$ cat config.mk
export PLATFORM = ihp-sg13g2
export DESIGN_NAME = wb_irqctrl_flat
export DESIGN_NICKNAME = d
export VERILOG_FILES = /design/src/rtl/wb_irqctrl_pkg.sv /design/src/rtl/wb_irqctrl_if.sv /design/src/rtl/wb_irqctrl_src_cell.sv /design/src/rtl/wb_irqctrl.sv /design/src/flat_wrapper.sv
export SDC_FILE = /design/constraint.sdc
export NUM_CORES = 1
export LEC_CHECK = 0
export BUFFER_PORTS_ARGS = -buffer_cell sg13g2_buf_2
export CORE_AREA = 18 18 122 125
export DETAILED_ROUTE_END_ITERATION = 10
export DIE_AREA = 0 0 140 143
export PLACE_DENSITY = 0.79
export REMOVE_ABC_BUFFERS = 1
export SYNTH_ARGS = -nofsm -noshare
export SYNTH_HDL_FRONTEND = slang
export SYNTH_SLANG_ARGS = --single-unit
$ cat constraint.sdc
create_clock -name clk -period 1.75 [get_ports clk]
set_input_delay 0.2625 -clock clk [delete_from_list [all_inputs] [get_ports clk]]
set_output_delay 0.2625 -clock clk [all_outputs]
set_load 0.1 [all_outputs]
$ cat src/rtl/wb_irqctrl_pkg.sv
// irqctrl_pkg: shared constants and types for the wb_irqctrl interrupt controller.
//   IRQ_*_OFS   : register byte offsets inside the 16-byte slave slot
//   IRQ_MAX_SRC : upper bound on the number of interrupt sources
//   irq_type_e  : per-source trigger type (level or edge)
package irqctrl_pkg;
    localparam logic [3:0] IRQ_PENDING_OFS = 4'h0;
    localparam logic [3:0] IRQ_ENABLE_OFS  = 4'h4;
    localparam logic [3:0] IRQ_TYPE_OFS    = 4'h8;
    localparam logic [3:0] IRQ_CLAIM_OFS   = 4'hC;
    localparam int         IRQ_MAX_SRC     = 15;

    typedef enum logic {
        IRQ_LEVEL = 1'b0,
        IRQ_EDGE  = 1'b1
    } irq_type_e;
endpackage

$ cat src/rtl/wb_irqctrl_if.sv
// wb_if: Wishbone pipelined bus, 32-bit data, byte address.
//   master drives cyc/stb/we/adr/sel/dat_i; slave drives dat_o/ack/stall/err.
interface wb_if;
    logic        cyc;
    logic        stb;
    logic        we;
    logic [31:0] adr;
    logic [3:0]  sel;
    logic [31:0] dat_i;   // write data, master to slave
    logic [31:0] dat_o;   // read data, slave to master
    logic        ack;
    logic        stall;
    logic        err;

    modport master (output cyc, stb, we, adr, sel, dat_i,
                    input  dat_o, ack, stall, err);
    modport slave  (input  cyc, stb, we, adr, sel, dat_i,
                    output dat_o, ack, stall, err);
endinterface

$ cat src/rtl/wb_irqctrl_src_cell.sv
// irqctrl_src_cell: one interrupt source - optional 2-flop synchronizer,
// previous-sample flop and pending flop.
//   clk, rst     : clock, synchronous active-high reset
//   i_src        : raw source line
//   i_type       : IRQ_EDGE latches rising edges, IRQ_LEVEL tracks the sample
//   i_w1c        : software clear (edge type only)
//   i_claim_clr  : clear from a CLAIM read (edge type only)
//   o_pend       : pending bit
// Build option: IRQCTRL_SYNC_EN adds the synchronizer ahead of edge detection.
module irqctrl_src_cell
    import irqctrl_pkg::*;
(
    input  logic      clk,
    input  logic      rst,
    input  logic      i_src,
    input  irq_type_e i_type,
    input  logic      i_w1c,
    input  logic      i_claim_clr,
    output logic      o_pend
);
    logic w_samp;
    logic w_set;
    logic r_prev;
    logic r_pend;

`ifdef IRQCTRL_SYNC_EN
    logic [1:0] r_sync;
    always_ff @(posedge clk) begin
        if (rst) r_sync <= '0;
        else     r_sync <= {r_sync[0], i_src};
    end
    assign w_samp = r_sync[1];
`else
    assign w_samp = i_src;
`endif

    assign w_set = w_samp & ~r_prev;

    always_ff @(posedge clk) begin
        if (rst) begin
            r_prev <= 1'b0;
            r_pend <= 1'b0;
        end else begin
            r_prev <= w_samp;
            if (i_type == IRQ_LEVEL)
                r_pend <= w_samp;
            else
                // a new edge outranks a clear landing in the same cycle
                r_pend <= w_set | (r_pend & ~(i_w1c | i_claim_clr));
        end
    end

    assign o_pend = r_pend;
endmodule

$ cat src/rtl/wb_irqctrl.sv
// wb_irqctrl: Wishbone interrupt controller feeding the core's external and
// fast interrupt inputs.
//   clk, rst      : clock, synchronous active-high reset
//   wb            : Wishbone pipelined slave (PENDING/ENABLE/TYPE/CLAIM)
//   irq_src       : NSRC raw interrupt lines, active-high
//   irq_external  : registered OR of enabled pending sources
//   irq_fast      : registered enabled-pending bits, zero above NSRC
// Build option: IRQCTRL_SYNC_EN (see irqctrl_src_cell).
module wb_irqctrl
    import irqctrl_pkg::*;
#(
    parameter int                     NSRC     = 8,
    parameter logic [IRQ_MAX_SRC-1:0] RST_TYPE = '0
) (
    input  logic                   clk,
    input  logic                   rst,
    wb_if.slave                    wb,
    input  logic [NSRC-1:0]        irq_src,
    output logic                   irq_external,
    output logic [IRQ_MAX_SRC-1:0] irq_fast
);
    logic                   w_acc, w_wr, w_rd;
    logic [3:0]             w_ofs;
    logic [NSRC-1:0]        w_bm, w_wd;
    logic [NSRC-1:0]        w_pend, w_ep;
    logic [NSRC-1:0]        w_w1c, w_claim_clr;
    logic [IRQ_MAX_SRC-1:0] w_ep_ext;
    logic                   w_claim_hit;
    logic [3:0]             w_claim_idx;
    logic [31:0]            w_rdata;
    logic                   w_unused;

    logic [NSRC-1:0]        r_enable, r_type;
    logic                   r_ack;
    logic [31:0]            r_dat;
    logic                   r_ext;
    logic [IRQ_MAX_SRC-1:0] r_fast;

    assign w_acc = wb.cyc & wb.stb;
    assign w_wr  = w_acc & wb.we;
    assign w_rd  = w_acc & ~wb.we;
    assign w_ofs = {wb.adr[3:2], 2'b00};
    assign w_unused = ^{wb.adr, wb.dat_i, wb.sel};

    // per-bit byte-lane mask and masked write data
    always_comb begin
        w_bm = '0;
        for (int i = 0; i < NSRC; i++) w_bm[i] = wb.sel[i/8];
    end
    assign w_wd = wb.dat_i[NSRC-1:0] & w_bm;

    assign w_ep = w_pend & r_enable;

    // lowest index wins: scan high to low so the last hit is the lowest
    always_comb begin
        w_claim_hit = 1'b0;
        w_claim_idx = '0;
        for (int i = NSRC-1; i >= 0; i--) begin
            if (w_ep[i]) begin
                w_claim_hit = 1'b1;
                w_claim_idx = 4'(i);
            end
        end
    end

    always_comb begin
        w_w1c       = '0;
        w_claim_clr = '0;
        w_ep_ext    = '0;
        w_ep_ext[NSRC-1:0] = w_ep;
        if (w_wr && w_ofs == IRQ_PENDING_OFS) w_w1c = w_wd;
        for (int i = 0; i < NSRC; i++)
            w_claim_clr[i] = w_rd && (w_ofs == IRQ_CLAIM_OFS) && w_claim_hit
                             && (w_claim_idx == 4'(i));
    end

    always_comb begin
        w_rdata = '0;
        case (w_ofs)
            IRQ_PENDING_OFS: w_rdata[NSRC-1:0] = w_pend;
            IRQ_ENABLE_OFS:  w_rdata[NSRC-1:0] = r_enable;
            IRQ_TYPE_OFS:    w_rdata[NSRC-1:0] = r_type;
            IRQ_CLAIM_OFS:   w_rdata[3:0]      = w_claim_hit ? w_claim_idx + 4'd1 : 4'd0;
            default:         w_rdata           = '0;
        endcase
    end

    for (genvar g = 0; g < NSRC; g++) begin : g_src
        irqctrl_src_cell u_cell (
            .clk         (clk),
            .rst         (rst),
            .i_src       (irq_src[g]),
            .i_type      (irq_type_e'(r_type[g])),
            .i_w1c       (w_w1c[g]),
            .i_claim_clr (w_claim_clr[g]),
            .o_pend      (w_pend[g])
        );
    end

    always_ff @(posedge clk) begin
        if (rst) begin
            r_enable <= '0;
            r_type   <= RST_TYPE[NSRC-1:0];
            r_ack    <= 1'b0;
            r_dat    <= '0;
            r_ext    <= 1'b0;
            r_fast   <= '0;
        end else begin
            r_ack <= w_acc;
            r_dat <= w_rd ? w_rdata : 32'd0;
            if (w_wr && w_ofs == IRQ_ENABLE_OFS) r_enable <= (r_enable & ~w_bm) | w_wd;
            if (w_wr && w_ofs == IRQ_TYPE_OFS)   r_type   <= (r_type & ~w_bm) | w_wd;
            r_fast <= w_ep_ext;
            r_ext  <= |w_ep;
        end
    end

    assign wb.ack       = r_ack;
    assign wb.dat_o     = r_dat;
    assign wb.stall     = 1'b0;
    assign wb.err       = 1'b0;
    assign irq_external = r_ext;
    assign irq_fast     = r_fast;
endmodule

$ cat src/flat_wrapper.sv
// flat-port wrapper written by rule: the top's interface ports become plain ports
module wb_irqctrl_flat import irqctrl_pkg::*;
#(
    parameter int                     NSRC     = 8,
    parameter logic [IRQ_MAX_SRC-1:0] RST_TYPE = '0
)
  (clk, rst, irq_src, irq_external, irq_fast, wb_cyc, wb_stb, wb_we, wb_adr, wb_sel, wb_dat_i, wb_dat_o, wb_ack, wb_stall, wb_err);
  wb_if wb_i ();
  input  logic clk;
  input  logic rst;
  input  logic [NSRC-1:0] irq_src;
  output logic irq_external;
  output logic [IRQ_MAX_SRC-1:0] irq_fast;
  input wire logic [$bits(wb_i.cyc)-1:0] wb_cyc;
  input wire logic [$bits(wb_i.stb)-1:0] wb_stb;
  input wire logic [$bits(wb_i.we)-1:0] wb_we;
  input wire logic [$bits(wb_i.adr)-1:0] wb_adr;
  input wire logic [$bits(wb_i.sel)-1:0] wb_sel;
  input wire logic [$bits(wb_i.dat_i)-1:0] wb_dat_i;
  output wire logic [$bits(wb_i.dat_o)-1:0] wb_dat_o;
  output wire logic [$bits(wb_i.ack)-1:0] wb_ack;
  output wire logic [$bits(wb_i.stall)-1:0] wb_stall;
  output wire logic [$bits(wb_i.err)-1:0] wb_err;
  assign wb_i.cyc = wb_cyc;
  assign wb_i.stb = wb_stb;
  assign wb_i.we = wb_we;
  assign wb_i.adr = wb_adr;
  assign wb_i.sel = wb_sel;
  assign wb_i.dat_i = wb_dat_i;
  assign wb_dat_o = wb_i.dat_o;
  assign wb_ack = wb_i.ack;
  assign wb_stall = wb_i.stall;
  assign wb_err = wb_i.err;
  wb_irqctrl #(.NSRC(NSRC), .RST_TYPE(RST_TYPE)) u_core (.clk(clk), .rst(rst), .wb(wb_i), .irq_src(irq_src), .irq_external(irq_external), .irq_fast(irq_fast));
endmodule
Word-level counts from Yosys, hierarchy flattened
Cells that the tools add are included.

Flip-flop bits (word level): 81. Output and inout bits: 51. Word-level logic and storage cells: 140.

Add/sub/neg operators: 1. Equality and inequality tests: 10. Multiplexer cells: 28. Bitwise logic cells: 60. Reductions and logical operators: 17.

Operators by type and width (number): 8-bit AND (4); 3-bit two-way mux (8); 1-bit AND (19); 1-bit NOT (18); 1-bit two-way mux (16); 1-bit bitwise OR (16); 8-bit bitwise OR (2); 4-bit one-hot mux with 4 select lines (1); 1-bit logical AND (13); 3-bit == test (second input constant) (4); 4-bit one-hot mux with 3 select lines (1); 4-bit logical NOT (2); 8-bit two-way mux (1); 8-bit NOT (1); 8-bit OR reduction (1); 3-bit by 2-bit == test with 1-bit output (second input constant) (2); 3-bit by 1-bit adder with 4-bit output (second input constant) (1); 2-bit == test (second input constant) (2); 4-bit two-way mux (1); 3-bit by 1-bit == test with 1-bit output (second input constant) (1); 2-bit by 1-bit == test with 1-bit output (second input constant) (1); 2-bit OR reduction (1).

Depth between registers and ports, before layout
Gate-level depths: netlist of the first run.

Depth after elaboration: 16. Mapped depth: 6. Depth with buffers taken out: 5.

Modules after synthesis
From an unflattened synthesis of the first run, not the netlist that was laid out.

Cells, all modules: 303. Area, all modules: 4798.3 µm².

Modules (own cells, without submodules): wb_irqctrl (instances 1, cells each 231, area an instance 3506.8 µm², seq. area each 1665.6 µm²); irqctrl_src_cell (instances 8, cells each 9, area an instance 161.4 µm², seq. area each 98.0 µm²).

Worst setup path before layout of the first run
OpenSTA, ideal clock, no wires.

Path kind: input-to-reg. Start: input wb_we. End: register u_core.g_src[0].u_cell.r_pend. Data arrival time: 0.917 ns. Slack: 0.714 ns. Cell stages on the path: 4. Path buffers: 0. Cell sequence: nand3_1 nor4_2 a221oi_1 a21o_1.

Cells in the longest elaborated chain, start to end: 10. Elaborated cells on any way between the ends: 13. Those cells by class: mux: 2; bitwise: 7; reduce/logical: 4.

RTL lines: from (decl) (RTL line flat_wrapper.sv:16) `input wire logic [$bits(wb_i.we)-1:0] wb_we;`; 1-bit NOT (RTL line wb_irqctrl.sv:41) `assign w_rd = w_acc & ~wb.we;`; 1-bit AND (RTL line wb_irqctrl.sv:41); 1-bit logical AND (2 in series) (RTL line wb_irqctrl.sv:73) `w_claim_clr[i] = w_rd && (w_ofs == IRQ_CLAIM_OFS) && w_claim_hit`; 1-bit logical AND (RTL line wb_irqctrl.sv:74) `&& (w_claim_idx == 4'(i));`; 1-bit bitwise OR (*) (RTL line wb_irqctrl_src_cell.sv:49) `r_pend <= w_set | (r_pend & ~(i_w1c | i_claim_clr));`; 1-bit NOT (*) (RTL line wb_irqctrl_src_cell.sv:49); 1-bit AND (*) (RTL line wb_irqctrl_src_cell.sv:49); 1-bit bitwise OR (*) (RTL line wb_irqctrl_src_cell.sv:49); 1-bit two-way mux (*) (RTL line wb_irqctrl_src_cell.sv:45) `if (i_type == IRQ_LEVEL)`; to (signal assigned) (RTL line wb_irqctrl_src_cell.sv:46) `r_pend <= w_samp;`; to (signal assigned) (RTL line wb_irqctrl_src_cell.sv:49); to (decl) (RTL line wb_irqctrl_src_cell.sv:24) `logic r_pend;`.

Mark *: on every way between the ends. The rest lies on a longest branch, timed or not. A chain may end at the register's enable or synchronous reset.

Worst setup path after layout of the first run
Start: input wb_adr[3]. End: register u_core.g_src[5].u_cell.r_pend.

Cells in the longest elaborated chain, start to end: 9. Elaborated cells on any way between the ends: 12. Those cells by class: eq/ne: 1; mux: 2; bitwise: 4; reduce/logical: 5.

RTL lines: from (decl) (RTL line flat_wrapper.sv:17) `input wire logic [$bits(wb_i.adr)-1:0] wb_adr;`; 2-bit == test (RTL line wb_irqctrl.sv:73); 1-bit logical AND (2 in series) (RTL line wb_irqctrl.sv:73); 1-bit logical AND (RTL line wb_irqctrl.sv:74); 1-bit bitwise OR (*) (RTL line wb_irqctrl_src_cell.sv:49); 1-bit NOT (*) (RTL line wb_irqctrl_src_cell.sv:49); 1-bit AND (*) (RTL line wb_irqctrl_src_cell.sv:49); 1-bit bitwise OR (*) (RTL line wb_irqctrl_src_cell.sv:49); 1-bit two-way mux (*) (RTL line wb_irqctrl_src_cell.sv:45); to (signal assigned) (RTL line wb_irqctrl_src_cell.sv:46); to (signal assigned) (RTL line wb_irqctrl_src_cell.sv:49); to (decl) (RTL line wb_irqctrl_src_cell.sv:24).

Marks and branches as above.

==> reports/qor.log, run 1 <==
[route] aggregate routed wire length 9010 um
[worst_setup_path] CP delay by family, top simple AND/OR/NAND/NOR gates
[power_and_ir_drop] power density relative to cell area 405 nW/um2
[sta] worst relative slew slack 82.7%
[layout] antenna cell count 0
[worst_setup_path] critical path class input pin to flop
[placed_design] number of buffers inserted by port buffering 41
[placed_design] Final HPWL DP 7340 um
[worst_setup_path] Critical R2R Capture u_core.g_src[5].u_cell.o_pend$_SDFF_PP0_
[logic_synthesis] leading post-synthesis cells by cell area dfrbpq_1, nand2_1, buf_1, a21oi_1, mux2_1
[clock_network] buffer type at the clock tree root buf_4
[global_route] first-pass GRT wire length 14000 um
[min_path] origin of the worst min-delay path irq_src[0]
[route] routed length on Metal2 4870 um
[clock_network] count of hold buffers inserted by post-cts repair 0
[clock_network] post-CTS setup buffers 0
[clock_network] latest clock arrival within the worst-skew pair 0.24 ns
[sta] slew of the pin with the lowest slew margin 0.433 ns
[layout] leading cell types in the layout, fill and taps excluded dfrbpq_1, tiehi, nand2_1, buf_2, tielo
[logic_synthesis] count of unique library cells instantiated by Yosys 26
[layout] Filler Cells Inserted 668
[flow_run] number of maximum-capacitance violations 0
[worst_setup_path] crit path max-delay cell type nor3_1
[min_path] Hold Path Stages 2
[die] effective utilization at floorplan 42.9%
[power_and_ir_drop] power after layout 2270 uW
[worst_setup_path] delay of the slowest cell on the worst path 0.32 ns
[route] total via count in the routed design 2135
[worst_setup_path] cells traversed along the worst timing path buf_2 -> nand2_1 -> nor3_1 -> nand3b_1 -> a221oi_1 -> o21ai_1
[placed_design] Placed Instance Area 5430 um2
[global_route] largest net degree at the start of global routing 9
[sta] crit path setup slack, layout 0.582 ns
[route] DRC viols 0
[global_route] number of global-route vias before repair 2252
[logic_synthesis] Yosys top cell by area dfrbpq_1
[logic_synthesis] portion of the post-synthesis area used by sequential elements 52.1%
[clock_network] post-CTS sizing 0
[sta] final slew viol count 0
[logic_synthesis] Synth warnings 1
[route] Metal3 Routed Length 3740 um
[die] y dimension of the die 143 um
[logic_synthesis] share of the synthesized area in the top cell type 52.1%
[clock_network] total clock buffers created by CTS 9
[sta] max-fanout violation count 0
[placed_design] placer congestion estimate 0.501
[logic_synthesis] Avg Synthesized Cell Area 16.1 um2
[route] total Metal4 wirelength after detailed routing 407 um
[sta] hold violation count in the final report 0
[logic_synthesis] Most used DFF post-synth dfrbpq_1
[worst_setup_path] Worst Path Max Fanout 7
[sta] final setup violation count 0
[logic_synthesis] flip-flop and latch count after synthesis 50
[min_path] hold worst-path end u_core.g_src[0].u_cell.r_prev$_SDFF_PP0_
[logic_synthesis] cell area after synthesis 4700 um2
[die] horizontal extent of the die 140 um
[die] tap cells 0
[global_route] global router's overall resource usage 6.35%
[layout] post-route core utilization 51.0%
[sta] portion of the clock cycle consumed by the worst path in the final layout 66.7%
[worst_setup_path] number of cells traversed by the worst register-to-register path 5
[clock_network] TritonCTS clock tree built
[layout] share of layout cells above drive strength 1 13.4%
[die] CORE AREA 11000 um2
[clock_network] clock sink total 50
[global_route] antenna violations before repair 0
[route] count of routing violations after the opening detailed-route iteration 95
[worst_setup_path] Required @ worst endpoint 1.87 ns
[layout] total number of nets in the final design 480
[worst_setup_path] Setup crit end kind flop
[sta] Final Skew 0.00510 ns
[sta] highest attainable clock frequency 856 MHz
[clock_network] clock transition at the registers of the reported paths 0.05 ns
[sta] Final TNS setup 0 ns
[die] area of the die 20000 um2
[worst_setup_path] R2R Path Start u_core.g_src[3].u_cell.o_pend$_SDFF_PP0_
[worst_setup_path] Crit path buffers/inverters 1
[worst_setup_path] Arrival @ worst endpoint 1.29 ns
[run_status] outcome finished clean
[clock_network] maximum level of the CTS H-tree 3
[clock_network] clock tree buffer depth 2
[worst_setup_path] FF-to-FF setup slack 0.59 ns
[global_route] total overflow reported by the global router 0
[worst_setup_path] Startpoint Class input pin
[route] detailed-route wire length per cell 22.4 um
[worst_setup_path] Crit. path cell count 6
[die] top-level I/O count 132
[layout] area grow syn2layout 18.9%
[sta] RSZ-0062 raised after global routing false
[placed_design] post-placement setup slack 0.327 ns
[die] Std-Cell Rows 28
[route] number of detailed-routing iterations run before antenna repair 4
[route] Via-to-Cell Ratio 5.30
[sta] post-layout minimum cycle time 1.17 ns
[power_and_ir_drop] maximum VDD drop 0.00458 V
[power_and_ir_drop] Leak 0.349 uW
[layout] Finished Cell Area 5600 um2
[route] post-route ant nets 0
[logic_synthesis] post-synthesis instance total 293
[min_path] type of the tightest min-delay check input pin to flop
-- worst max path at each step --
stage	slack [ns]	endpoint	start
global placement	0.35	u_core.g_src[5].u_cell.o_pend$_SDFF_PP0_	wb_adr[3]
global route	0.48	u_core.g_src[5].u_cell.o_pend$_SDFF_PP0_	u_core.r_enable[2]$_SDFFE_PP0P_
CTS	0.59	u_core.g_src[5].u_cell.o_pend$_SDFF_PP0_	u_core.g_src[3].u_cell.o_pend$_SDFF_PP0_
detailed placement	0.33	u_core.g_src[5].u_cell.o_pend$_SDFF_PP0_	wb_adr[3]
finish	0.58	u_core.g_src[5].u_cell.o_pend$_SDFF_PP0_	wb_adr[3]
floorplan	0.66	u_core.r_enable[0]$_SDFFE_PP0P_	wb_we
-- cell type report --
class / instances / area, um2 / area share, %
clock inverters: 6 / 32.7 / 0.584
repair buffers: 56 / 481 / 8.59
multi-input cells: 193 / 1870 / 33.4
inverters: 6 / 32.7 / 0.584
tie cells: 83 / 602 / 10.8
clock buffers: 9 / 131 / 2.33
flip-flops and latches: 50 / 2450 / 43.8
-- worst reg2reg max path: cells and delay by family, from the launching register on --
kind | cells | stage delay [ns]
flip-flops | 1 | 0.22
AND/OR/NAND/NOR | 2 | 0.37
AO/OA/AOI/OAI | 3 | 0.46
-- state kept, by name (all words and copies together) (netlist names) --
| signal | cells |
|---|---|
| u_core.g_src.u_cell.o_pend | 8 |
| u_core.g_src.u_cell.r_prev | 8 |
| u_core.irq_fast | 8 |
| u_core.r_enable | 8 |
| u_core.r_type | 8 |
| u_core.wb.dat_o | 8 |
| u_core.irq_external | 1 |
| u_core.wb.ack | 1 |
-- per-layer routing --
metal,GRT usage [%],vias to the layer above,share of wire (%)
Metal5,0,-,0
Metal4,0.169,0,4.5
Metal3,9.17,67,41
Metal2,17.2,924,54
Metal1,-,1144,-
-- synth_stat cells, types with 2 or more instances --
master	instances
a21o_1	7
nor2_1	13
o21ai_1	9
a22oi_1	14
inv_1	6
and2_1	10
a21oi_1	23
nand3_1	10
dfrbpq_1	50
nor3_1	3
nand2_1	47
buf_8	2
buf_2	2
mux2_1	9
nand2b_1	18
buf_1	38
a221oi_1	6
nor2b_1	13
nor4_2	3
nand4_1	4
-- metrics by stage --
| stage | hold WS (ns) | cells |
|---|---|---|
| floorplan | 0.294 | 332 |
| global placement | 0.317 | 388 |
| detailed placement | 0.326 | 388 |
| CTS | 0.170 | 403 |
| global route | 0.150 | 403 |
| finish | 0.186 | 403 |
-- power by group --
| part | internal, uW | switching (uW) |
|---|---|---|
| logic | 40.0 | 203 |
| registers | 1560 | 11.4 |
| clock network | 200 | 249 |
-- cells by family after synthesis --
family | count (synthesis) | synth area share, %
simple gates | 125 | 23.1
compound gates | 59 | 13.1
flops | 50 | 52.1
buf+inv | 48 | 7.95
mux | 9 | 3.47
other cells | 2 | 0.309
Note: power is estimated with default switching activity, not from simulation.
==> run 2: changes to the inputs <==
--- a/config.mk
+++ b/config.mk
@@ -5,11 +5,12 @@
 export SDC_FILE = /design/constraint.sdc
 export NUM_CORES = 1
 export LEC_CHECK = 0
+export ABC_AREA = 1
 export BUFFER_PORTS_ARGS = -buffer_cell sg13g2_buf_2
 export CORE_AREA = 18 18 122 125
 export DETAILED_ROUTE_END_ITERATION = 10
 export DIE_AREA = 0 0 140 143
-export PLACE_DENSITY = 0.79
+export PLACE_DENSITY = 0.8
 export REMOVE_ABC_BUFFERS = 1
 export SYNTH_ARGS = -nofsm -noshare
 export SYNTH_HDL_FRONTEND = slang
==> constraint.sdc (replaced) <==
create_clock -name clk -period 1.03 [get_ports clk]
set_input_delay 0.1545 -clock clk [delete_from_list [all_inputs] [get_ports clk]]
set_output_delay 0.1545 -clock clk [all_outputs]
set_load 0.1 [all_outputs]
==> reports/qor.log, run 2 <==
[worst_setup_path] Setup crit end kind flop
[sta] post-layout minimum cycle time 1.04 ns
[clock_network] clock sink total 50 [unchanged]
[route] total via count in the routed design 2227 [+4.3%]
[logic_synthesis] share of the synthesized area in the top cell type 54.3% [+2.2 points]
[route] count of routing violations after the opening detailed-route iteration 150 [+58%]
[sta] final slew viol count 0 [unchanged]
[worst_setup_path] crit path max-delay cell type dfrbpq_2
[global_route] total overflow reported by the global router 0 [unchanged]
[sta] portion of the clock cycle consumed by the worst path in the final layout 101%
[sta] crit path setup slack, layout -0.0143 ns [-0.597 ns]
[worst_setup_path] number of cells traversed by the worst register-to-register path 9 [+4]
[power_and_ir_drop] maximum VDD drop 0.00713 V [+56%]
[logic_synthesis] portion of the post-synthesis area used by sequential elements 54.3% [+2.2 points]
[die] effective utilization at floorplan 41.1% [-1.8 points]
[layout] antenna cell count 0 [unchanged]
[worst_setup_path] Arrival @ worst endpoint 1.16 ns [-0.13 ns]
[layout] total number of nets in the final design 543 [+13%]
[route] number of detailed-routing iterations run before antenna repair 4 [unchanged]
[clock_network] count of hold buffers inserted by post-cts repair 0 [unchanged]
[min_path] type of the tightest min-delay check input pin to flop
[logic_synthesis] flip-flop and latch count after synthesis 50 [unchanged]
[logic_synthesis] ranking of synthesized cells by instance count dfrbpq_1, buf_1, nand2_1
[sta] highest attainable clock frequency 958 MHz
[sta] final setup violation count 9 [+9]
[worst_setup_path] cells traversed along the worst timing path nand2_2 -> nand2_1 -> nor2_2 -> a21oi_2 -> nand3_1 -> inv_2 -> nand3_1 -> nand2b_1 -> nand2_1
[worst_setup_path] Startpoint Class flop
[clock_network] clock tree buffer depth 2 [unchanged]
[placed_design] placer congestion estimate 0.534 [+6.5%]
[worst_setup_path] Critical R2R Capture u_core.g_src[4].u_cell.o_pend$_SDFF_PP0_
[die] CORE AREA 11000 um2 [unchanged]
[layout] share of layout cells above drive strength 1 25.5% [+12 points]
[power_and_ir_drop] Leak 0.331 uW [-5.2%]
[logic_synthesis] library cell with the highest instance count after synthesis dfrbpq_1
[clock_network] total clock buffers created by CTS 9 [unchanged]
[logic_synthesis] leading post-synthesis cells by cell area dfrbpq_1, buf_1, nand2_1, a21oi_1, o21ai_1
[layout] most common library cell in the layout ignoring fill and taps buf_1
[global_route] Metal3 track demand over resource in global routing 9.93% [+0.76 points]
[sta] worst relative slew slack 90.0% [+7.3 points]
[sta] RSZ-0062 raised after global routing true
[layout] area grow syn2layout 33.1%
[die] area of the die 20000 um2 [unchanged]
[clock_network] maximum level of the CTS H-tree 3 [unchanged]
[worst_setup_path] Required @ worst endpoint 1.15 ns [-0.72 ns]
[die] y dimension of the die 143 um [unchanged]
[min_path] origin of the worst min-delay path irq_src[1]
[worst_setup_path] CP delay by family, top simple AND/OR/NAND/NOR gates
[worst_setup_path] R2R Path Start u_core.r_enable[7]$_SDFFE_PP0P_
[sta] slew of the pin with the lowest slew margin 0.251 ns [-0.183 ns]
[min_path] hold worst-path end u_core.g_src[1].u_cell.r_prev$_SDFF_PP0_
[die] top-level I/O count 132 [unchanged]
[route] DRC viols 0 [unchanged]
[clock_network] clock transition at the registers of the reported paths 0.05 ns [about the same]
[power_and_ir_drop] power density relative to cell area 649 nW/um2 [+60%]
[global_route] first-pass GRT wire length 13900 um [-1.0%]
[sta] Final TNS setup -0.0675 ns [-0.0675 ns]
[global_route] Metal4 track utilization from global routing 0.0482% [-0.12 points]
[placed_design] Placed Instance Area 5650 um2 [+4.0%]
[run_status] outcome finished, violations left
[placed_design] number of buffers inserted by port buffering 41 [unchanged]
[worst_setup_path] FF-to-FF setup slack -0.01 ns [-0.60 ns]
[route] post-route ant nets 0 [unchanged]
[clock_network] TritonCTS clock tree built
[sta] Final Skew 0.00733 ns [+0.00223 ns]
[global_route] global router's overall resource usage 6.36% [+0.010 points]
[worst_setup_path] Worst Path Max Fanout 3 [-4]
[layout] Finished Cell Area 6000 um2 [+7.3%]
[route] detailed-route wire length per cell 20.0 um [-10%]
[sta] hold violation count in the final report 0 [unchanged]
[clock_network] latest clock arrival within the worst-skew pair 0.24 ns [about the same]
[worst_setup_path] critical path class flop to flop
[global_route] antenna violations before repair 0 [unchanged]
[die] Std-Cell Rows 28 [unchanged]
[global_route] number of global-route vias before repair 2280 [+1.2%]
[die] tap cells 0 [unchanged]
[flow_run] number of maximum-capacitance violations 0 [unchanged]
[logic_synthesis] Yosys top cell by area dfrbpq_1
[worst_setup_path] delay of the slowest cell on the worst path 0.20 ns [-0.12 ns]
[run_status] failing checks setup timing
[global_route] global-route Metal2 utilization 16.4% [-0.87 points]
[min_path] Hold Path Stages 2 [unchanged]
[global_route] global route hottest layer Metal2
[logic_synthesis] Most used DFF post-synth dfrbpq_1
[placed_design] Final HPWL DP 7320 um [-0.19%]
[logic_synthesis] cell area after synthesis 4510 um2 [-4.1%]
[logic_synthesis] Synth warnings 1 [unchanged]
[sta] max-fanout violation count 0 [unchanged]
[clock_network] buffer type at the clock tree root buf_4
[route] Via-to-Cell Ratio 4.78 [-9.8%]
[route] aggregate routed wire length 9340 um [+3.6%]
[logic_synthesis] count of unique library cells instantiated by Yosys 24 [-7.7%]
[worst_setup_path] Crit path buffers/inverters 1 [unchanged]
[global_route] largest net degree at the start of global routing 9 [unchanged]
[logic_synthesis] post-synthesis instance total 299 [+2.0%]
[layout] leading cell types in the layout, fill and taps excluded buf_1, buf_2, tiehi, inv_1, dfrbpq_1
[die] horizontal extent of the die 140 um [unchanged]
[logic_synthesis] Avg Synthesized Cell Area 15.1 um2 [-6.0%]
-- run 2: cell count changes after synthesis, sizes merged, moves of 4 or more --
cell	before	now
nand2b	18	4
a22oi	14	4
a21o	7	0
inv	6	36
nor4	4	0
nor2	13	23
nor2b	13	9
o21ai	9	25
and2	10	0
a21oi	23	29
nand3	10	16
mux2	9	0
and4	0	4
-- run 2: power by group --
group / switching (uW) / total [uW] / internal (uW)
Combinational: 373 / 449 / 75.9
Clock: 426 / 765 / 339
Sequential: 12.0 / 2680 / 2670
Total: 811 / 3900 / 3090
-- run 2: logic make-up (layout without fill, tap and decap cells) --
logic type             count (synthesis)  in the layout  synth area share [%]
AO/OA/AOI/OAI                         62             62                  13.2
AND/OR/NAND/NOR                      109            109                  21.0
buffers and inverters                 76            162                  11.1
other                                  2             83                 0.322
flip-flops                            50             50                  54.3
-- run 2: layout make-up --
class                           instances  area, um2
Clock buffer                            9        131
Clock inverter                          6       32.7
Fill cell                             648       4970
Multi-Input combinational cell        171       1650
Timing Repair Buffer                  111        922
Tie cell                               83        602
Inverter                               36        201
Sequential cell                        50       2470
-- run 2: stage by stage --
stage	util (%)	hold slack, ns	std cells	total power [uW]	setup WS (ns)
floorplan	-	0.207	340	3040	0.0619
global placement	51.5	0.309	443	3130	-0.0158
detailed placement	51.5	0.313	443	3140	-0.0512
CTS	53.3	0.0638	458	3900	-0.0100
global route	54.7	0.0446	466	4040	-0.0903
finish	54.7	0.0792	466	3900	-0.0143
-- run 2: worst max path at each step --
stage	from	to	cells past startpoint	slack [ns]
after floorplan	u_core.g_src[0].u_cell.o_pend$_SDFF_PP0_	u_core.g_src[4].u_cell.o_pend$_SDFF_PP0_	9	0.06
after global placement	u_core.g_src[5].u_cell.o_pend$_SDFF_PP0_	u_core.g_src[4].u_cell.o_pend$_SDFF_PP0_	9	-0.02
after detailed placement	u_core.g_src[5].u_cell.o_pend$_SDFF_PP0_	u_core.g_src[4].u_cell.o_pend$_SDFF_PP0_	9	-0.05
after CTS	u_core.g_src[2].u_cell.o_pend$_SDFF_PP0_	u_core.g_src[4].u_cell.o_pend$_SDFF_PP0_	9	-0.01
after global routing	u_core.r_enable[6]$_SDFFE_PP0P_	u_core.wb.dat_o[2]$_SDFF_PP0_	8	-0.09
final	u_core.r_enable[7]$_SDFFE_PP0P_	u_core.g_src[4].u_cell.o_pend$_SDFF_PP0_	9	-0.01
-- run 2: timing repair --
item                                    in CTS  in global routing
resized for setup                            8                 34
pin swaps                                    3                 14
endpoints found under the setup margin       9                 12
setup buffers                                0                  8
-- run 2: routing by layer --
metal   share of wire [%]  wire [um]  vias up
Metal1                  -          -     1226
Metal2                 53       5000      940
Metal3                 43       3990       56
Metal4                3.5        326        5
Metal5               0.26         24        -
==> run 3: changes to the inputs <==
--- a/config.mk
+++ b/config.mk
@@ -7,10 +7,12 @@
 export LEC_CHECK = 0
 export ABC_AREA = 1
 export BUFFER_PORTS_ARGS = -buffer_cell sg13g2_buf_2
-export CORE_AREA = 18 18 122 125
+export CELL_PAD_IN_SITES_DETAIL_PLACEMENT = 1
+export CELL_PAD_IN_SITES_GLOBAL_PLACEMENT = 1
+export CORE_AREA = 18 18 103 190
 export DETAILED_ROUTE_END_ITERATION = 10
-export DIE_AREA = 0 0 140 143
-export PLACE_DENSITY = 0.8
+export DIE_AREA = 0 0 121 208
+export PLACE_DENSITY = 0.81
 export REMOVE_ABC_BUFFERS = 1
 export SYNTH_ARGS = -nofsm -noshare
 export SYNTH_HDL_FRONTEND = slang
==> reports/qor.log, run 3 (synthesized netlist as in run 2, its figures left out) <==
[die] Std-Cell Rows 45 [+61%]
[power_and_ir_drop] reported net switching power 894 uW [+10%]
[placed_design] placer congestion estimate 0.471 [-12%]
[die] CORE AREA 14400 um2 [+31%]
[route] number of detailed-routing iterations run before antenna repair 4 [unchanged]
[route] routed length on Metal2 6140 um [+23%]
[power_and_ir_drop] part of the power in the clock network 27.0% [+7.4 points]
[power_and_ir_drop] Internal 3420 uW [+11%]
[die] tap cells 0 [unchanged]
[sta] Final TNS setup -0.123 ns [-0.0556 ns]
[die] y dimension of the die 208 um [+45%]
[worst_setup_path] Startpoint Class flop
[sta] final setup violation count 6 [-3]
[sta] highest attainable clock frequency 931 MHz [-2.8%]
[sta] final slew viol count 0 [unchanged]
[route] Metal3 Routed Length 4130 um [+3.5%]
[sta] max-fanout violation count 0 [unchanged]
[worst_setup_path] Setup crit end kind flop
[route] total via count in the routed design 2248 [+0.94%]
[clock_network] TritonCTS clock tree built
[clock_network] latest clock arrival within the worst-skew pair 0.18 ns [-0.06 ns]
[global_route] largest net degree at the start of global routing 9 [unchanged]
[power_and_ir_drop] power after layout 4310 uW [+11%]
[worst_setup_path] end of the critical path u_core.g_src[4].u_cell.o_pend$_SDFF_PP0_
[global_route] first-pass GRT wire length 16200 um [+16%]
[layout] area grow syn2layout 36.3%
[worst_setup_path] Worst Path Max Fanout 3 [unchanged]
[global_route] global router's overall resource usage 5.97% [-0.39 points]
[route] post-route ant nets 0 [unchanged]
[sta] RSZ-0062 raised after global routing true
[run_status] outcome finished, violations left
[worst_setup_path] FF-to-FF setup slack -0.04 ns [-0.03 ns]
[min_path] origin of the worst min-delay path irq_src[3]
[layout] share of layout cells above drive strength 1 24.5% [-1.1 points]
[power_and_ir_drop] relative contribution of sequential cells to total power 62.4% [-6.4 points]
[route] DRC viols 0 [unchanged]
[power_and_ir_drop] portion of total power attributed to combinational logic 10.6% [-0.9 points]
[global_route] antenna violations before repair 0 [unchanged]
[worst_setup_path] number of cells traversed by the worst register-to-register path 9 [unchanged]
[placed_design] Final HPWL DP 8110 um [+11%]
[layout] leading cell types in the layout, fill and taps excluded buf_1, tiehi, buf_2, dfrbpq_1, inv_1
[placed_design] number of buffers inserted by port buffering 41 [unchanged]
[power_and_ir_drop] power density relative to cell area 701 nW/um2 [+7.9%]
[clock_network] clock transition at the registers of the reported paths 0.03 ns [-0.02 ns]
[clock_network] buffer type at the clock tree root buf_8
[worst_setup_path] launching element of the worst setup path u_core.g_src[1].u_cell.o_pend$_SDFF_PP0_
[clock_network] clock tree buffer depth 2 [unchanged]
[sta] worst relative slew slack 91.1% [+1.1 points]
[worst_setup_path] R2R Path Start u_core.g_src[1].u_cell.o_pend$_SDFF_PP0_
[power_and_ir_drop] Leak 0.490 uW [+48%]
[run_status] failing checks setup timing
[layout] Filler Cells Inserted 1090 [+68%]
[sta] Final Skew 0.00508 ns [-0.00225 ns]
[layout] total number of nets in the final design 547 [+0.74%]
[power_and_ir_drop] switching power as a share of total power 20.7% [-0.075 points]
[die] area of the die 25200 um2 [+26%]
[layout] post-route core utilization 42.8% [-12 points]
[layout] antenna cell count 0 [unchanged]
[sta] portion of the clock cycle consumed by the worst path in the final layout 104% [+2.9 points]
[die] effective utilization at floorplan 31.4% [-9.7 points]
[route] Via-to-Cell Ratio 4.78 [about the same]
[global_route] number of global-route vias before repair 2403 [+5.4%]
[route] total Metal4 wirelength after detailed routing 156 um [-52%]
[worst_setup_path] critical path class flop to flop
[sta] slew of the pin with the lowest slew margin 0.223 ns [-0.0273 ns]
[sta] post-layout minimum cycle time 1.07 ns [+0.0302 ns]
[flow_run] number of maximum-capacitance violations 0 [unchanged]
[route] count of routing violations after the opening detailed-route iteration 85 [-43%]
[clock_network] clock sink total 50 [unchanged]
[worst_setup_path] Arrival @ worst endpoint 1.14 ns [-0.02 ns]
[min_path] type of the tightest min-delay check input pin to flop
[clock_network] total clock buffers created by CTS 9 [unchanged]
[route] aggregate routed wire length 10400 um [+12%]
[die] top-level I/O count 132 [unchanged]
[sta] crit path setup slack, layout -0.0444 ns [-0.0302 ns]
[worst_setup_path] Required @ worst endpoint 1.09 ns [-0.06 ns]
[clock_network] maximum level of the CTS H-tree 3 [unchanged]
[power_and_ir_drop] maximum VDD drop 0.00826 V [+16%]
[route] detailed-route wire length per cell 22.2 um [+11%]
[layout] most common library cell in the layout ignoring fill and taps buf_1
[sta] hold violation count in the final report 0 [unchanged]
[global_route] total overflow reported by the global router 0 [unchanged]
[clock_network] count of hold buffers inserted by post-cts repair 0 [unchanged]
[die] horizontal extent of the die 121 um [-14%]
[worst_setup_path] Critical R2R Capture u_core.g_src[4].u_cell.o_pend$_SDFF_PP0_
run 3: cell types whose count changed in the layout (fill, tap and decap cells not counted), moves of 2 or more:
cell / change
buf_8: +11
buf_1: +7
buf_2: -7
buf_4: -7
dfrbpq_1: +4
dfrbpq_2: -4
nand2_1: -2
nand2_2: +2
run 3: repair_timing:
item,in CTS,in global routing
endpoints found under the setup margin,12,12
setup buffers,9,5
gates resized for setup,19,20
pin swaps,10,8
run 3: per-stage QoR:
| stage | std cells | hold WS (ns) | area, um2 | setup WS (ns) |
|---|---|---|---|---|
| finish | 470 | 0.140 | 6150 | -0.0444 |
| global route | 470 | 0.127 | 6150 | -0.123 |
| CTS | 467 | 0.130 | 6070 | -0.0261 |
| detailed placement | 443 | 0.314 | 5690 | -0.0923 |
| global placement | 443 | 0.307 | 5690 | -0.0629 |
| floorplan | 340 | 0.207 | 4800 | 0.0619 |
run 3: layout make-up:
cell class	instances	area, um2	share of cell area (%)
Timing Repair Buffer	115	985	16.0
Clock inverter	6	32.7	0.531
Multi-Input combinational cell	171	1650	26.9
Inverter	36	203	3.30
Tie cell	83	602	9.79
Clock buffer	9	212	3.45
Sequential cell	50	2460	40.0
run 3: power groups by stage:
| stage | registers, uW | clock network [uW] | logic, uW |
|---|---|---|---|
| after detailed placement | 2710 | 0 | 436 |
| after CTS | 2690 | 1190 | 442 |
| after global placement | 2710 | 0 | 430 |
| after global routing | 2690 | 1280 | 488 |
| final | 2690 | 1160 | 455 |
| after floorplan | 2720 | 0 | 316 |
run 3: worst min-delay path by stage:
stage	slack [ns]	cells past startpoint	end
after global placement	0.31	2	u_core.r_type[7]$_SDFFE_PP0P_
after CTS	0.13	2	u_core.g_src[3].u_cell.r_prev$_SDFF_PP0_
final	0.14	2	u_core.g_src[3].u_cell.r_prev$_SDFF_PP0_
after global routing	0.13	2	u_core.g_src[3].u_cell.r_prev$_SDFF_PP0_
after floorplan	0.21	1	u_core.irq_external$_SDFF_PP0_
after detailed placement	0.31	2	u_core.r_type[7]$_SDFFE_PP0P_
run 3: worst max-delay path, stage by stage (launching register included):
cell      delay, ns
dfrbpq_2       0.19
nand2_2        0.05
nand2_2        0.06
nor2_2         0.10
nor2b_2        0.13
nand3_1        0.12
inv_2          0.06
nand3_1        0.13
nand2b_1       0.07
nand2_1        0.05
run 3: routing by layer:
layer	share of wire, %	GRT usage (%)
Metal5	0	0
Metal2	59	16.2
Metal4	1.5	0
Metal3	40	8.48
